File: src/rtl/xbus_window_sched.sv
// X-bus broadcast sequencer for a 1-D sliding-window pass over NUM_COL PE columns.
// Each accepted word is broadcast once; every column accumulates one output window at a time.
module xbus_window_sched #(
    parameter int DATA_WIDTH = 16,
    parameter int NUM_COL    = 3,
    parameter int IDX_W      = 16
) (
    input  logic                  clk,
    input  logic                  rst,
    input  logic                  flush,
    input  logic                  start,
    input  logic [7:0]            kernel_size,
    input  logic [IDX_W-1:0]      row_len,
    input  logic                  in_valid,
    output logic                  in_ready,
    input  logic [DATA_WIDTH-1:0] in_data,
    input  logic [NUM_COL-1:0]    pe_busy,
    output logic                  x_valid,
    output logic [DATA_WIDTH-1:0] x_data,
    output logic [NUM_COL-1:0]    x_col_en,
    output logic [NUM_COL-1:0]    x_col_last,
    output logic                  busy,
    output logic                  done,
    output logic                  cfg_err
);

    localparam int CW = IDX_W + 1;

    typedef enum logic [1:0] {IDLE, STREAM, DONE} state_t;

    state_t                  state_reg, state_next;
    logic [IDX_W-1:0]        in_idx_reg;
    logic [IDX_W-1:0]        l_reg;
    logic [CW-1:0]           k_reg;
    logic [CW-1:0]           lmk_reg;
    logic                    x_valid_reg;
    logic [DATA_WIDTH-1:0]   x_data_reg;
    logic [NUM_COL-1:0]      x_col_en_reg;
    logic [NUM_COL-1:0]      x_col_last_reg;
    logic                    cfg_err_reg;

    logic [CW-1:0]           k_in, l_in, lmk_in, idx_ext;
    logic                    cfg_ok, start_ok, stall, xfer;
    logic [NUM_COL-1:0]      en, last;

    assign k_in     = CW'(kernel_size);
    assign l_in     = {1'b0, row_len};
    assign lmk_in   = l_in - k_in;
    assign idx_ext  = {1'b0, in_idx_reg};
    assign cfg_ok   = (kernel_size != 8'd0) && (k_in <= CW'(NUM_COL)) && (k_in <= l_in);
    assign start_ok = (state_reg == IDLE) && start && cfg_ok;

    // Windows are compared one bit wider than the counters so o_c+K never wraps.
    genvar gi;
    generate
        for (gi = 0; gi < NUM_COL; gi++) begin : g_col
            logic [CW-1:0] o_reg;
            logic          live_reg;
            logic [CW-1:0] win_end;
            logic [CW-1:0] o_adv;

            assign win_end  = o_reg + k_reg;
            assign o_adv    = o_reg + CW'(NUM_COL);
            assign en[gi]   = live_reg && (o_reg <= idx_ext) && (idx_ext < win_end);
            assign last[gi] = en[gi] && (idx_ext == win_end - CW'(1));

            always_ff @(posedge clk or posedge rst) begin
                if (rst) begin
                    o_reg    <= CW'(gi);
                    live_reg <= 1'b0;
                end else if (flush) begin
                    o_reg    <= CW'(gi);
                    live_reg <= 1'b0;
                end else if (start_ok) begin
                    o_reg    <= CW'(gi);
                    live_reg <= (CW'(gi) <= lmk_in);
                end else if (xfer && last[gi]) begin
                    o_reg    <= o_adv;
                    live_reg <= (o_adv <= lmk_reg);
                end
            end
        end
    endgenerate

    // Only a busy column that this word would actually feed holds the stream.
    assign stall    = |(en & pe_busy);
    assign in_ready = (state_reg == STREAM) && !stall;
    assign xfer     = in_valid && in_ready;

    always_comb begin
        state_next = state_reg;
        case (state_reg)
            IDLE:    if (start_ok) state_next = STREAM;
            STREAM:  if (xfer && (in_idx_reg == l_reg - IDX_W'(1))) state_next = DONE;
            DONE:    state_next = IDLE;
            default: state_next = IDLE;
        endcase
    end

    always_ff @(posedge clk or posedge rst) begin
        if (rst) begin
            state_reg      <= IDLE;
            in_idx_reg     <= '0;
            l_reg          <= '0;
            k_reg          <= '0;
            lmk_reg        <= '0;
            x_valid_reg    <= 1'b0;
            x_data_reg     <= '0;
            x_col_en_reg   <= '0;
            x_col_last_reg <= '0;
            cfg_err_reg    <= 1'b0;
        end else if (flush) begin
            state_reg      <= IDLE;
            in_idx_reg     <= '0;
            l_reg          <= '0;
            k_reg          <= '0;
            lmk_reg        <= '0;
            x_valid_reg    <= 1'b0;
            x_data_reg     <= '0;
            x_col_en_reg   <= '0;
            x_col_last_reg <= '0;
            cfg_err_reg    <= 1'b0;
        end else begin
            state_reg   <= state_next;
            cfg_err_reg <= (state_reg == IDLE) && start && !cfg_ok;
            if (start_ok) begin
                in_idx_reg <= '0;
                l_reg      <= row_len;
                k_reg      <= k_in;
                lmk_reg    <= lmk_in;
            end else if (xfer) begin
                in_idx_reg <= in_idx_reg + IDX_W'(1);
            end
            x_valid_reg    <= xfer;
            x_col_en_reg   <= xfer ? en : '0;
            x_col_last_reg <= xfer ? last : '0;
            if (xfer) x_data_reg <= in_data;
        end
    end

    assign x_valid    = x_valid_reg;
    assign x_data     = x_data_reg;
    assign x_col_en   = x_col_en_reg;
    assign x_col_last = x_col_last_reg;
    assign busy       = (state_reg != IDLE);
    assign done       = (state_reg == DONE);
    assign cfg_err    = cfg_err_reg;

endmodule

File: config.mk
export PLATFORM = asap7
export DESIGN_NAME = xbus_window_sched
export DESIGN_NICKNAME = d
export VERILOG_FILES = /design/src/rtl/xbus_window_sched.sv
export SDC_FILE = /design/constraint.sdc
export NUM_CORES = 1
export LEC_CHECK = 0
export ABC_AREA = 1
export BUFFER_PORTS_ARGS = -buffer_cell BUFx2_ASAP7_75t_R
export CORE_ASPECT_RATIO = 1.4
export CORE_MARGIN = 1.2
export CORE_UTILIZATION = 27
export CORNER = WC
export CTS_CLUSTER_DIAMETER = 15
export DETAILED_ROUTE_END_ITERATION = 10
export MAX_ROUTING_LAYER = M5
export REMOVE_ABC_BUFFERS = 1
export SYNTH_ARGS = -nofsm -noshare
export SYNTH_HDL_FRONTEND = slang
export SYNTH_SLANG_ARGS = --single-unit
File: constraint.sdc
# times in ps, capacitances in fF
create_clock -name clk -period 2240 [get_ports clk]
set_input_delay 224 -clock clk [delete_from_list [all_inputs] [get_ports clk]]
set_output_delay 224 -clock clk [all_outputs]
set_load 2 [all_outputs]
# == Word-level counts from Yosys, hierarchy flattened ==
# Index checks and enable logic that the tools add are counted.
# word_totals
regBits,146
inputBits,48
out_inout_bits,27
elab_cells,122
# classes
add_sub_neg,12
magnitude_cmp,13
eq_ne,8
mux,39
n_bitwise,1
n_reduce_logical,33
# op_table
op,n
17-bit two-way mux,13
16-bit two-way mux,7
17-bit adder,3
17-bit by 2-bit adder with 17-bit output (second input constant),3
16-bit by 17-bit equality test with 1-bit output,3
17-bit by 16-bit <= comparator with 1-bit output,3
17-bit <= comparator,3
16-bit by 17-bit less-than comparator with 1-bit output,3
17-bit by 1-bit subtractor with 17-bit output (second input constant),3
1-bit logical AND,20
1-bit by 17-bit <= comparator with 1-bit output (first input constant),1
2-bit by 17-bit <= comparator with 1-bit output (first input constant),1
16-bit by 8-bit subtractor with 17-bit output,1
16-bit by 1-bit adder with 16-bit output (second input constant),1
16-bit equality test,1
8-bit by 16-bit <= comparator with 1-bit output,1
16-bit by 1-bit subtractor with 16-bit output (second input constant),1
3-bit two-way mux,4
3-bit nonzero test,4
1-bit two-way mux,11
8-bit by 2-bit <= comparator with 1-bit output (second input constant),1
8-bit nonzero test,1
2-bit two-way mux,3
2-bit nonzero test,3
other kinds (10),11

# == Logic depth before layout (Yosys ltp) ==
# Gate-level depths: netlist of the first run.
# depth
depth_word,12
mapped_depth,27
ltp_nobuf,24

# == Worst setup path after synthesis of the first run ==
# No wires, ideal clock.
# synth_path
path_kind,reg2reg
start,register g_col[1].o_reg[0]
end,register g_col[1].o_reg[2]
arrival_time_ps,975.7
slack_ps,1228.2
stages_incl_launch_ff,24
path_buffers,3
path_cell_list,DFFASRHQNx1 -> BUFx2 -> INVx1 -> NAND2x1 -> FAx1 -> INVx1 -> FAx1 -> OR3x1 -> NOR2x1 -> NAND2x1 -> NOR2x1 -> NAND2x1 -> NOR2x1 -> NAND3x1 -> NOR2x1 -> XNOR2x2 -> NOR2x1 -> NAND3x1 -> NOR2x1 -> AOI21x1 -> BUFx3 -> BUFx3 -> OAI21x1 -> NAND2x1
# synth_via
elab_chain_cells,10
word_cells_on_any_way,19
classes_between,add/sub: 3; order compare: 2; eq/ne: 1; mux: 3; bitwise: 1; reduce/logical: 9
# synth_rtl
item,line,text
start: declaration,57,logic [CW-1:0] o_reg;
start signal: assignment,69,o_reg <= CW'(gi);
start signal: assignment,72,o_reg <= CW'(gi);
start signal: assignment,75,o_reg <= CW'(gi);
17-bit adder / 17-bit by 16-bit <= comparator with 1-bit output (equally long branches),"62, 64",
16-bit by 17-bit less-than comparator with 1-bit output / 1-bit logical AND (equally long branches),64,assign en[gi] = live_reg && (o_reg <= idx_ext) && (idx_ext < win_end);
1-bit logical AND,64,
3-bit AND,86,assign stall = |(en & pe_busy);
3-bit OR reduction,86,
1-bit zero test,87,assign in_ready = (state_reg == STREAM) && !stall;
1-bit logical AND,87,
1-bit logical AND,88,assign xfer = in_valid && in_ready;
1-bit logical AND,77,end else if (xfer && last[gi]) begin
3-bit nonzero test (no line),-,
# Parallel ways exist; a longest one is shown, timed or not. The select of a mux whose other input is x is not followed.
# A chain may end at the register's enable or synchronous reset.

# == Final worst setup path of the first run ==
# layout_path
start,register g_col[2].o_reg[0]
end,output port in_ready
# layout_via
elab_chain_cells,7
word_cells_on_any_way,9
classes_between,add/sub: 1; order compare: 2; bitwise: 1; reduce/logical: 5
# layout_rtl
item,line,text
start: declaration,57,
start signal: assignment,69,
start signal: assignment,72,
start signal: assignment,75,
17-bit adder / 17-bit by 16-bit <= comparator with 1-bit output (equally long branches),"62, 64",
16-bit by 17-bit less-than comparator with 1-bit output / 1-bit logical AND (equally long branches),64,
1-bit logical AND *,64,
3-bit AND *,86,
3-bit OR reduction *,86,
1-bit zero test *,87,
1-bit logical AND *,87,
end: declaration,15,"output logic in_ready,"
# Every way passes the cells marked *; elsewhere a longest branch is shown, timed or not.

==> results of run 1 <==
[metrics by stage]
| stage | setup WS [ps] | instance area (µm²) | hold WS [ps] |
|---|---|---|---|
| 4_1_cts | 957 | 278 | 84.1 |
| 5_1_grt | 916 | 278 | 86.4 |
| 3_5_place_dp | 1006 | 271 | 83.3 |
| 6_report | 966 | 278 | 83.5 |
| 2_1_floorplan | 513 | 254 | 80.3 |
| 3_3_place_gp | 1010 | 271 | 83.7 |
[final cells by class]
class,instances,area [µm²]
tie cells,137,5.99
well taps,336,9.80
repair buffers,98,7.30
clock buffers,23,6.37
fillers,4534,664
inverters,361,16.0
flip-flops and latches,137,51.9
multi-input cells,1604,180
clock inverters,8,0.700
[synth_stat cells, types with 6 or more instances]
| cell type | count |
|---|---|
| INVx1 | 353 |
| NAND2x1 | 287 |
| NOR2x1 | 252 |
| OAI21x1 | 173 |
| XOR2x2 | 173 |
| DFFASRHQNx1 | 137 |
| AND2x2 | 128 |
| AOI21x1 | 109 |
| BUFx2 | 81 |
| NAND3x1 | 79 |
| AO21x1 | 62 |
| AND3x1 | 54 |
| XNOR2x2 | 47 |
| OA21x2 | 32 |
| AO32x1 | 23 |
| MAJx2 | 23 |
| OAI22x1 | 18 |
| OR3x1 | 18 |
| AO22x1 | 17 |
| NOR3x1 | 17 |
| AND4x1 | 15 |
| BUFx6f | 13 |
| AOI22x1 | 12 |
| BUFx3 | 12 |
| OR2x2 | 11 |
| NOR2x2 | 10 |
| FAx1 | 8 |
| AND5x1 | 7 |
| INVx2 | 6 |
| NAND2x2 | 6 |
| OR4x1 | 6 |
[layout by cell type, fill, tap and decap left out, types with 10 or more instances in the layout]
cell           n
NOR2x2        10
AOI22x1       12
AO32x1        23
INVx1        351
NOR3x1        17
XNOR2x2       47
AO21x1        62
AND4x1        15
OA21x2        32
NAND3x1       79
AND2x2       128
TIEHIx1      137
OAI22x1       18
MAJx2         23
BUFx16f       16
DFFASRHQNx1  137
XOR2x2       173
OR3x1         18
BUFx2         96
OAI21x1      173
OR2x2         11
AOI21x1      109
AND3x1        54
NOR2x1       252
NAND2x1      287
AO22x1        17
[kinds of logic (layout without fill, tap and decap cells)]
family,count (synthesis),after routing
DFF,137,137
buffers and inverters,471,490
AOI/OAI and AO/OA,458,458
and+or+nand+nor,893,893
other,1,137
adders and majority gates,31,31
xor gates and xnor gates,222,222
[per-layer routing]
| metal | up-vias | track usage [%] | routed length, µm |
|---|---|---|---|
| M7 | - | - | 0 |
| M3 | 556 | 16.9 | 3690 |
| M1 | 7131 | - | - |
| M5 | 0 | 1.53 | 155 |
| M4 | 95 | 0.864 | 258 |
| M2 | 10223 | 12.5 | 2050 |
| M6 | 0 | - | 0 |
[power groups by stage]
stage                     sequential, µW  combinational [µW]  clock (µW)
after floorplan                     36.4                55.9           0
after global placement              36.7                64.9           0
after detailed placement            36.7                65.0           0
after CTS                           36.0                65.1        77.6
after global routing                36.1                67.9        79.4
final                               36.0                64.8        76.5
[final timing paths]
| path | slack [ps] | end |
|---|---|---|
| setup / recovery | 966 | in_ready |
| hold reg to reg | 84 | x_data[14]$_DFFE_PP0P_ |
| hold / removal | 84 | x_data[14]$_DFFE_PP0P_ |
| max in group asynchronous | 1891 | x_data[7]$_DFFE_PP0P_ |
| setup reg to reg | 1027 | g_col[1].live_reg$_DFFE_PP0P_ |
| min in group asynchronous | 146 | lmk_reg[0]$_DFFE_PP0P_ |
==> run summary, run 1 <==
worst hold path class - reg2reg
tightest slew margin relative to the limit - 10.7%
clock skew - 10.6 ps
CP max-delay cell - DFFASRHQNx1
Max Cap Viol - 0
Iter 0 DRT Violations - 190
Syn Area/Cell - 0.116 µm²
beginning of the worst hold path - x_data[14]$_DFFE_PP0P_
Post-CTS Repair Setup Buffers - 0
top-level port count - 75
Die Height - 38.9 µm
CTS tree - built
largest net degree at the start of global routing - 70
hold-critical path depth - 1
Synth cell types - 44
Crit. Startpoint - g_col[2].o_reg[0]$_DFFE_PP0P_
Psw - 64.5 µW
clk slew on worst S/H paths - 19 ps
IO buf count - 74
Critical Path RT - 2016 ps
XOR/XNOR share of the synthesized area - 13.9%
Lkg Pwr - 3.43 µW
Most used DFF post-synth - DFFASRHQNx1
GRT Overall Usage - 8.72%
P per Cell Area - 638 nW/µm²
yosys warns - 1
Avg Vias per Cell - 6.66
num rows - 134
placed cells - 2673
CP arrival - 1050 ps
register area share after synthesis - 20.2%
number of global-route vias before repair - 16897
Layout area overhead - 8.12%
clk buf depth - 2
CP peak stage delay - 135 ps
final period utilization - 56.9%
Final GP Congestion - 0.654
CP top delay family - simple AND/OR/NAND/NOR gates
Routed WL - 6160 µm
r2r worst-path depth - 24
Pint - 109 µW
CTS Root Buffer Type - BUFx8
Buf/Inv on CP - 5
number of synthesized register bits - 137
worst skew pair latency - 119 ps
WP depth - 21
Post-synth ARST share - 100%
Yosys top cell by area - DFFASRHQNx1
antenna diode count - 0
nets - 2412
GRT overflow - 0
Mapped Cells - 2213
hold buffer count at CTS - 0
status - finished, final reports clean
htree depth - 4
Setup crit start kind - register
final core occ - 29.5%
top area cells in the synthesized netlist - DFFASRHQNx1, XOR2x2, NAND2x1, NOR2x1, OAI21x1
Comb power frac - 36.6%
Worst VDD drop - 0.552 mV
clock power share - 43.1%
Hold Violations, Final - 0
die footprint - 1110 µm²
actual slew at the worst max-slew pin - 286 ps
CP Capture Type - output pin
Min Clock Period, post-route - 1274 ps
largest family of logic cells by synthesized area - simple AND/OR/NAND/NOR gates
first-pass GRT wire length - 9130 µm
starting density of the core - 27.3%
Final ANT Viol Nets - 0
# setup viols final - 0
CTS resizes - 0
Max FO, Critical Path - 7
mapped cell area - 257 µm²
setup TNS - 0 ps
max FFs per register - 51
Max Fclk - 785 MHz
reg2reg start - g_col[2].o_reg[0]$_DFFE_PP0P_
synthesized-area fraction occupied by and/or/nand/nor cells - 33.8%
Avg WL per Cell - 2.28 µm
dpl hpwl - 5110 µm
TritonCTS buffer count - 17
Reg power frac - 20.3%
RSZ-0062 raised after global routing - false
crit path kind - reg2out
Final Slew Violations - 0
share of layout cells above drive strength 1 - 24.4%
Die Width - 28.5 µm
Sw Share - 36.4%
adder-cell share of the synthesized area - 1.81%
DRC viols - 0
Core Area - 942 µm²
cell-by-cell trace of the critical path - INVx1 -> NAND2x1 -> FAx1 -> INVx1 -> AO21x1 -> INVx1 -> OAI21x1 -> NOR2x1 -> OAI21x1 -> NOR2x2 -> NAND2x1 -> NAND2x1 -> OAI21x1 -> NOR2x1 -> NAND2x1 -> NOR2x1 -> NOR2x1 -> NAND3x1 -> NAND3x2 -> INVx1 -> BUFx2
drt first pass iters - 4
vias - 18005
total power - 177 µW
final cell count without fillers - 2704
CTS Sinks - 137
post-synthesis compound-gate area fraction - 20.5%
post-synth top area share - 20.2%
(Power assumes the default switching activity.)
==> run 2, diff against run 1 <==
- clock period: 2240 -> 1105 ps (I/O delays scaled with it)
==> run 2 against run 1 <==
Power is 100% higher. Count of clock-buffer cells in the layout is 1 lower. Global-route usage is 0.11 points higher. Wire length is 1.4% higher. Register-to-register slack worse by 960 ps. Non-clock buffer count is 28 higher. Sequential power is 99% higher. Clock skew is 0.94 ps lower. Final cell count is 1.0% higher. First-iteration DRC count is 23% higher. Cell area is 0.76% higher. Clock power is 97% higher. Critical endpoint unchanged.
==> run summary, run 2 (synthesis gave the netlist of run 1 again) <==
top-level port count - 75 (unchanged)
CP top delay family - simple AND/OR/NAND/NOR gates
CTS Sinks - 137 (unchanged)
cell-by-cell trace of the critical path - NOR2x2 -> INVx1 -> OAI21x1 -> INVx1 -> OAI21x1 -> AOI21x1 -> NAND2x1 -> AOI21x1 -> NOR2x1 -> NAND2x1 -> INVx1 -> NAND2x1 -> NOR3x1 -> NOR2x1 -> AOI21x1 -> NAND3x2 -> INVx1 -> BUFx2
share of layout cells above drive strength 1 - 25.3% (+0.93 points)
Die Height - 38.9 µm (unchanged)
CP peak stage delay - 172 ps (+37 ps)
setup TNS - 0 ps (unchanged)
max FFs per register - 51 (unchanged)
Avg Vias per Cell - 6.64 (-0.27%)
actual slew at the worst max-slew pin - 228 ps (-58.0 ps)
drt first pass iters - 6 (+2)
Final GP Congestion - 0.719 (+10%)
CP arrival - 939 ps (-111 ps)
TritonCTS buffer count - 17 (unchanged)
Final Slew Violations - 0 (unchanged)
P per Cell Area - 1260 nW/µm² (+98%)
Buf/Inv on CP - 5 (unchanged)
reg-to-reg slack, setup - 66 ps (-961 ps)
crit path capture - in_ready
GRT overflow - 0 (unchanged)
final hold slack - 19.4 ps (-64.1 ps)
most frequent CP cell - INVx1
vias - 18142 (+0.76%)
most frequent cells in the layout - INVx1, NAND2x1, NOR2x1
antenna diode count - 0 (unchanged)
Critical Path RT - 995 ps (-1022 ps)
CTS tree - built
clk buf depth - 2 (unchanged)
fill cell count - 4550 (+0.35%)
htree depth - 4 (unchanged)
CP Capture Type - output pin
Crit. Startpoint - k_reg[2]$_DFFE_PP0P_
Routed WL - 6240 µm (+1.4%)
Die Width - 28.5 µm (unchanged)
hold buffer count at CTS - 0 (unchanged)
status - finished, final reports clean
dpl hpwl - 5280 µm (+3.3%)
# setup viols final - 0 (unchanged)
most common cell after layout, fill and taps aside - INVx1
CTS Root Buffer Type - BUFx8
M2 WL - 2060 µm (+0.73%)
R2R Path End - g_col[1].o_reg[2]$_DFFE_PP0P_
Core Area - 942 µm² (unchanged)
GRT Overall Usage - 8.83% (+0.11 points)
first-pass GRT wire length - 9240 µm (+1.2%)
Worst VDD drop - 1.13 mV (+100%)
worst skew pair latency - 118 ps (about the same)
Max FO, Critical Path - 10 (+3)
Final ANT Viol Nets - 0 (unchanged)
placed cells - 2694 (+0.79%)
M3 wire length - 3730 µm (+0.92%)
tightest slew margin relative to the limit - 28.9% (+18 points)
DRC viols - 0 (unchanged)
number of global-route vias before repair - 16926 (+0.17%)
crit path kind - reg2out
RSZ-0062 raised after global routing - false
Lkg Pwr - 3.48 µW (+1.3%)
WP depth - 18 (-14%)
final cell count without fillers - 2732 (+1.0%)
Min Clock Period, post-route - 1049 ps
die footprint - 1110 µm² (unchanged)
Avg WL per Cell - 2.29 µm (+0.41%)
Hold Violations, Final - 0 (unchanged)
worst hold path class - in2reg
clk slew on worst S/H paths - 19 ps (about the same)
Max Fclk - 953 MHz
routed wl M4 - 260 µm (+0.78%)
Setup crit start kind - register
largest net degree at the start of global routing - 62 (-11%)
nets - 2440 (+1.2%)
CP max-delay cell - DFFASRHQNx1
reg2reg start - k_reg[0]$_DFFE_PP0P_
starting density of the core - 27.3% (unchanged)
r2r worst-path depth - 22 (-8.3%)
Layout area overhead - 8.94%
Iter 0 DRT Violations - 233 (+23%)
num rows - 134 (unchanged)
Max Cap Viol - 0 (unchanged)
clock skew - 9.64 ps (-0.936 ps)
final period utilization - 94.9%
IO buf count - 74 (unchanged)
-- run 2: how the worst min path moves through the flow --
stage / startpoint / end / slack (ps) / depth (start not counted)
2_1_floorplan: x_data[0]$_DFFE_PP0P_ / x_data[0]$_DFFE_PP0P_ / 80 / 1
3_3_place_gp: x_data[14]$_DFFE_PP0P_ / x_data[14]$_DFFE_PP0P_ / 83 / 1
3_5_place_dp: x_data[12]$_DFFE_PP0P_ / x_data[12]$_DFFE_PP0P_ / 83 / 1
4_1_cts: in_data[0] / x_data[0]$_DFFE_PP0P_ / 11 / 3
5_1_grt: in_data[0] / x_data[0]$_DFFE_PP0P_ / 11 / 3
6_report: in_data[0] / x_data[0]$_DFFE_PP0P_ / 19 / 3
-- run 2: per-stage QoR --
stage / worst slack (ps) / area, µm² / power, µW / util (%)
final: 55.8 / 280 / 354 / 29.8
after global routing: 4.62 / 280 / 366 / 29.8
after detailed placement: 73.5 / 273 / 205 / 29.0
after global placement: 82.3 / 273 / 205 / 29.0
after floorplan: -508 / 254 / 184 / -
after CTS: 0.268 / 280 / 356 / 29.7
-- run 2: report_power, final --
part	internal, µW	total, µW	switching [µW]
clock	93.9	151	56.5
sequential	67.8	71.5	3.39
combinational	56.0	132	72.7
total	218	354	133
-- run 2: what timing repair did --
item / CTS / global route
endpoints found under the setup margin: 1 / 1
resized for setup: 1 / 0
setup buffers: 0 / 7
pin swaps: 0 / 5
-- run 2: tightest hold or removal path, delay by kind of cell --
family / cells / cell delay (ps)
buffers and inverters: 2 / 35
AO/OA/AOI/OAI: 1 / 12
-- run 2: metal layers --
layer	global-route usage, %	part of all wire, %	vias up
M7	-	0	-
M5	1.72	3.1	0
M4	0.819	4.2	105
M3	17.0	60	601
M1	-	-	7189
M6	-	0	0
M2	12.7	33	10247
-- run 2: area by class of cell --
cell class	instances	area [µm²]	area share (%)
Tie cell	137	5.99	2.14
Multi-Input combinational cell	1604	180	64.2
Inverter	361	16.1	5.73
Tap cell	336	9.80	3.50
Sequential cell	137	51.9	18.5
Clock buffer	22	6.04	2.15
Clock inverter	9	0.787	0.281
Timing Repair Buffer	126	9.65	3.44
==> run 3, diff against run 2 <==
- ABC_AREA: 1 -> unset
==> run 3 against run 2 <==
Combinational power down 80%. Cell area decreased by 5.3%. Sequential power fell by 11%. Synthesized cell count decreased by 9.5%. Critical endpoint unchanged. Non-clock buffer count rose by 38. Critical path depth is 3 lower.
==> run summary, run 3 <==
RSZ-0062 raised after global routing - true
Avg WL per Cell - 3.02 µm (+32%)
final period utilization - 98.0% (+3.0 points)
top-count cell post-synth - INVx1
Routed WL - 7460 µm (+19%)
Max Fclk - 924 MHz (-3.1%)
M3 Use GR - 19.8% (+2.8 points)
CTS Root Buffer Type - BUFx8
GRT Overall Usage - 10.7% (+1.9 points)
Final ANT Viol Nets - 0 (unchanged)
yosys warns - 1 (unchanged)
# setup viols final - 0 (unchanged)
r2r worst-path depth - 19 (-14%)
drt first pass iters - 4 (-2)
max FFs per register - 51 (unchanged)
antenna diode count - 0 (unchanged)
dpl hpwl - 6020 µm (+14%)
final hold slack - 28.7 ps (+9.31 ps)
Iter 0 DRT Violations - 442 (+90%)
actual slew at the worst max-slew pin - 265 ps (+37.4 ps)
P per Cell Area - 908 nW/µm² (-28%)
Mapped Cells - 2003 (-9.5%)
largest family of logic cells by synthesized area - compound AO/OA/AOI/OAI gates
Critical Path RT - 995 ps (about the same)
CTS tree - built
Max Cap Viol - 0 (unchanged)
Post-synth ARST share - 100% (unchanged)
GRT M2 Usage - 15.8% (+3.1 points)
top cells by count, synth - INVx1, BUFx2, XNOR2x2, DFFASRHQNx1, AO21x1
CP Capture Type - output pin
worst hold path class - in2async
Hold Violations, Final - 0 (unchanged)
Layout area overhead - 8.33%
nets - 2186 (-10%)
worst skew pair latency - 125 ps (+7 ps)
DRC viols - 0 (unchanged)
status - finished, final reports clean
Die Height - 38.0 µm (-2.3%)
tightest slew margin relative to the limit - 17.2% (-12 points)
CTS Sinks - 137 (unchanged)
number of synthesized register bits - 137 (unchanged)
largest net degree at the start of global routing - 57 (-8.1%)
Yosys top cell by area - DFFASRHQNx1
multi-input logic area - 170 µm² (-5.3%)
Die Width - 27.9 µm (-2.2%)
XOR/XNOR share of the synthesized area - 13.8% (-0.081 points)
most common cell after layout, fill and taps aside - INVx1
htree depth - 4 (unchanged)
Most used DFF post-synth - DFFASRHQNx1
vias - 20071 (+11%)
most frequent cells in the layout - INVx1, XNOR2x2, BUFx2
Synth cell types - 46 (+4.5%)
Syn Area/Cell - 0.122 µm² (+5.2%)
Min Clock Period, post-route - 1083 ps (+33.5 ps)
starting density of the core - 27.3% (about the same)
post-synthesis compound-gate area fraction - 26.6% (+6.1 points)
Max FO, Critical Path - 5 (-5)
reg-to-reg slack, setup - 24 ps (-42 ps)
mapped cell area - 245 µm² (-4.8%)
CP arrival - 972 ps (+33 ps)
die footprint - 1060 µm² (-4.4%)
Core Area - 898 µm² (-4.7%)
number of global-route vias before repair - 17844 (+5.4%)
share of layout cells above drive strength 1 - 37.7% (+12 points)
synthesized-area fraction occupied by and/or/nand/nor cells - 25.4% (-8.4 points)
TritonCTS buffer count - 17 (unchanged)
clk buf depth - 2 (unchanged)
IO buf count - 74 (unchanged)
busiest grt layer - M3
Lkg Pwr - 3.75 µW (+7.9%)
total power - 241 µW (-32%)
fill cell count - 4046 (-11%)
adder-cell share of the synthesized area - 3.67% (+1.9 points)
Avg Vias per Cell - 8.13 (+22%)
clk slew on worst S/H paths - 19 ps (about the same)
Final GP Congestion - 0.702 (-2.3%)
Worst VDD drop - 1.03 mV (-8.7%)
GRT overflow - 0 (unchanged)
top-level port count - 75 (unchanged)
num rows - 131 (-2.2%)
Reg area - 51.9 µm² (unchanged)
crit path kind - reg2out
M4 usage in global routing - 1.39% (+0.57 points)
Setup crit start kind - register
post-synth top area share - 21.2% (+1.0 points)
first-pass GRT wire length - 10700 µm (+16%)
register area share after synthesis - 21.2% (+1.0 points)
Final Slew Violations - 0 (unchanged)
top area cells in the synthesized netlist - DFFASRHQNx1, XNOR2x2, BUFx2, AO21x1, AND3x1
clock skew - 17.0 ps (+7.34 ps)
## run 3: where the power goes
| group | internal, µW | leakage [µW] | switching [µW] |
|---|---|---|---|
| clock | 94.0 | 0.143 | 56.4 |
| sequential | 63.2 | 0.248 | 0.333 |
| combinational | 8.73 | 3.36 | 14.6 |
## run 3: worst paths after layout
check	from	endpoint
max in group asynchronous	rst	g_col[1].o_reg[16]$_DFFE_PP0P_
max	k_reg[0]$_DFFE_PP0P_	in_ready
min	rst	x_data[12]$_DFFE_PP0P_
min in group clk	row_len[0]	l_reg[0]$_DFFE_PP0P_
max reg2reg	k_reg[0]$_DFFE_PP0P_	g_col[2].o_reg[15]$_DFFE_PP0P_
min reg2reg	l_reg[3]$_DFFE_PP0P_	l_reg[3]$_DFFE_PP0P_
## run 3: kinds of logic (layout without fill, tap and decap cells)
family                     Yosys count  in the layout
adders and majority gates           64             64
and+or+nand+nor                    671            671
xor gates and xnor gates           210            210
other                                1            137
AOI/OAI and AO/OA                  540            540
DFF                                137            137
buffers and inverters              380            382
## run 3: through the flow
step	setup TNS [ps]	std cells	cell area [µm²]	util (%)	setup WS, ps
detailed placement	0	2434	258	28.7	16.2
CTS	0	2467	265	29.5	7.00
global placement	0	2434	258	28.7	37.9
finish	0	2469	265	29.6	22.4
floorplan	-5312	1947	236	-	-184
global route	-9.32	2469	265	29.6	-9.32
## run 3: area by class of cell
cell class              instances  area share, %
multi-input cells            1485           64.2
tie cells                     137           2.26
clock inverters                 9          0.297
repair buffers                164           4.69
inverters                     188           3.12
flip-flops and latches        137           19.6
clock buffers                  21           2.26
well taps                     328           3.60
## run 3: worst max-delay path, cell delays in order, from the launching register on
cell	delay [ps]
DFFASRHQNx1	99
OR2x2	48
FAx1	48
INVx1	42
FAx1	122
OA211x2	63
AO21x1	35
AO21x1	33
OR4x1	50
OA211x2	59
OA221x2	52
OAI22x1	28
AO21x1	36
AO211x2	53
AND3x4	48
BUFx3	32
## run 3: what timing repair did
| item | 4_1_cts | 5_1_grt |
|---|---|---|
| hold buffers | 0 | 0 |
| gates resized for setup | 3 | 8 |
| pin swaps | 3 | 5 |
| setup endpoints to repair | 1 | 28 |
| setup buffers | 3 | 2 |
## run 3: layer usage
layer | up-vias | wire length (µm)
M1 | 7178 | -
M2 | 11499 | 2420
M3 | 1227 | 4220
M4 | 167 | 517
M5 | 0 | 296
M6 | 0 | 0
M7 | - | 0
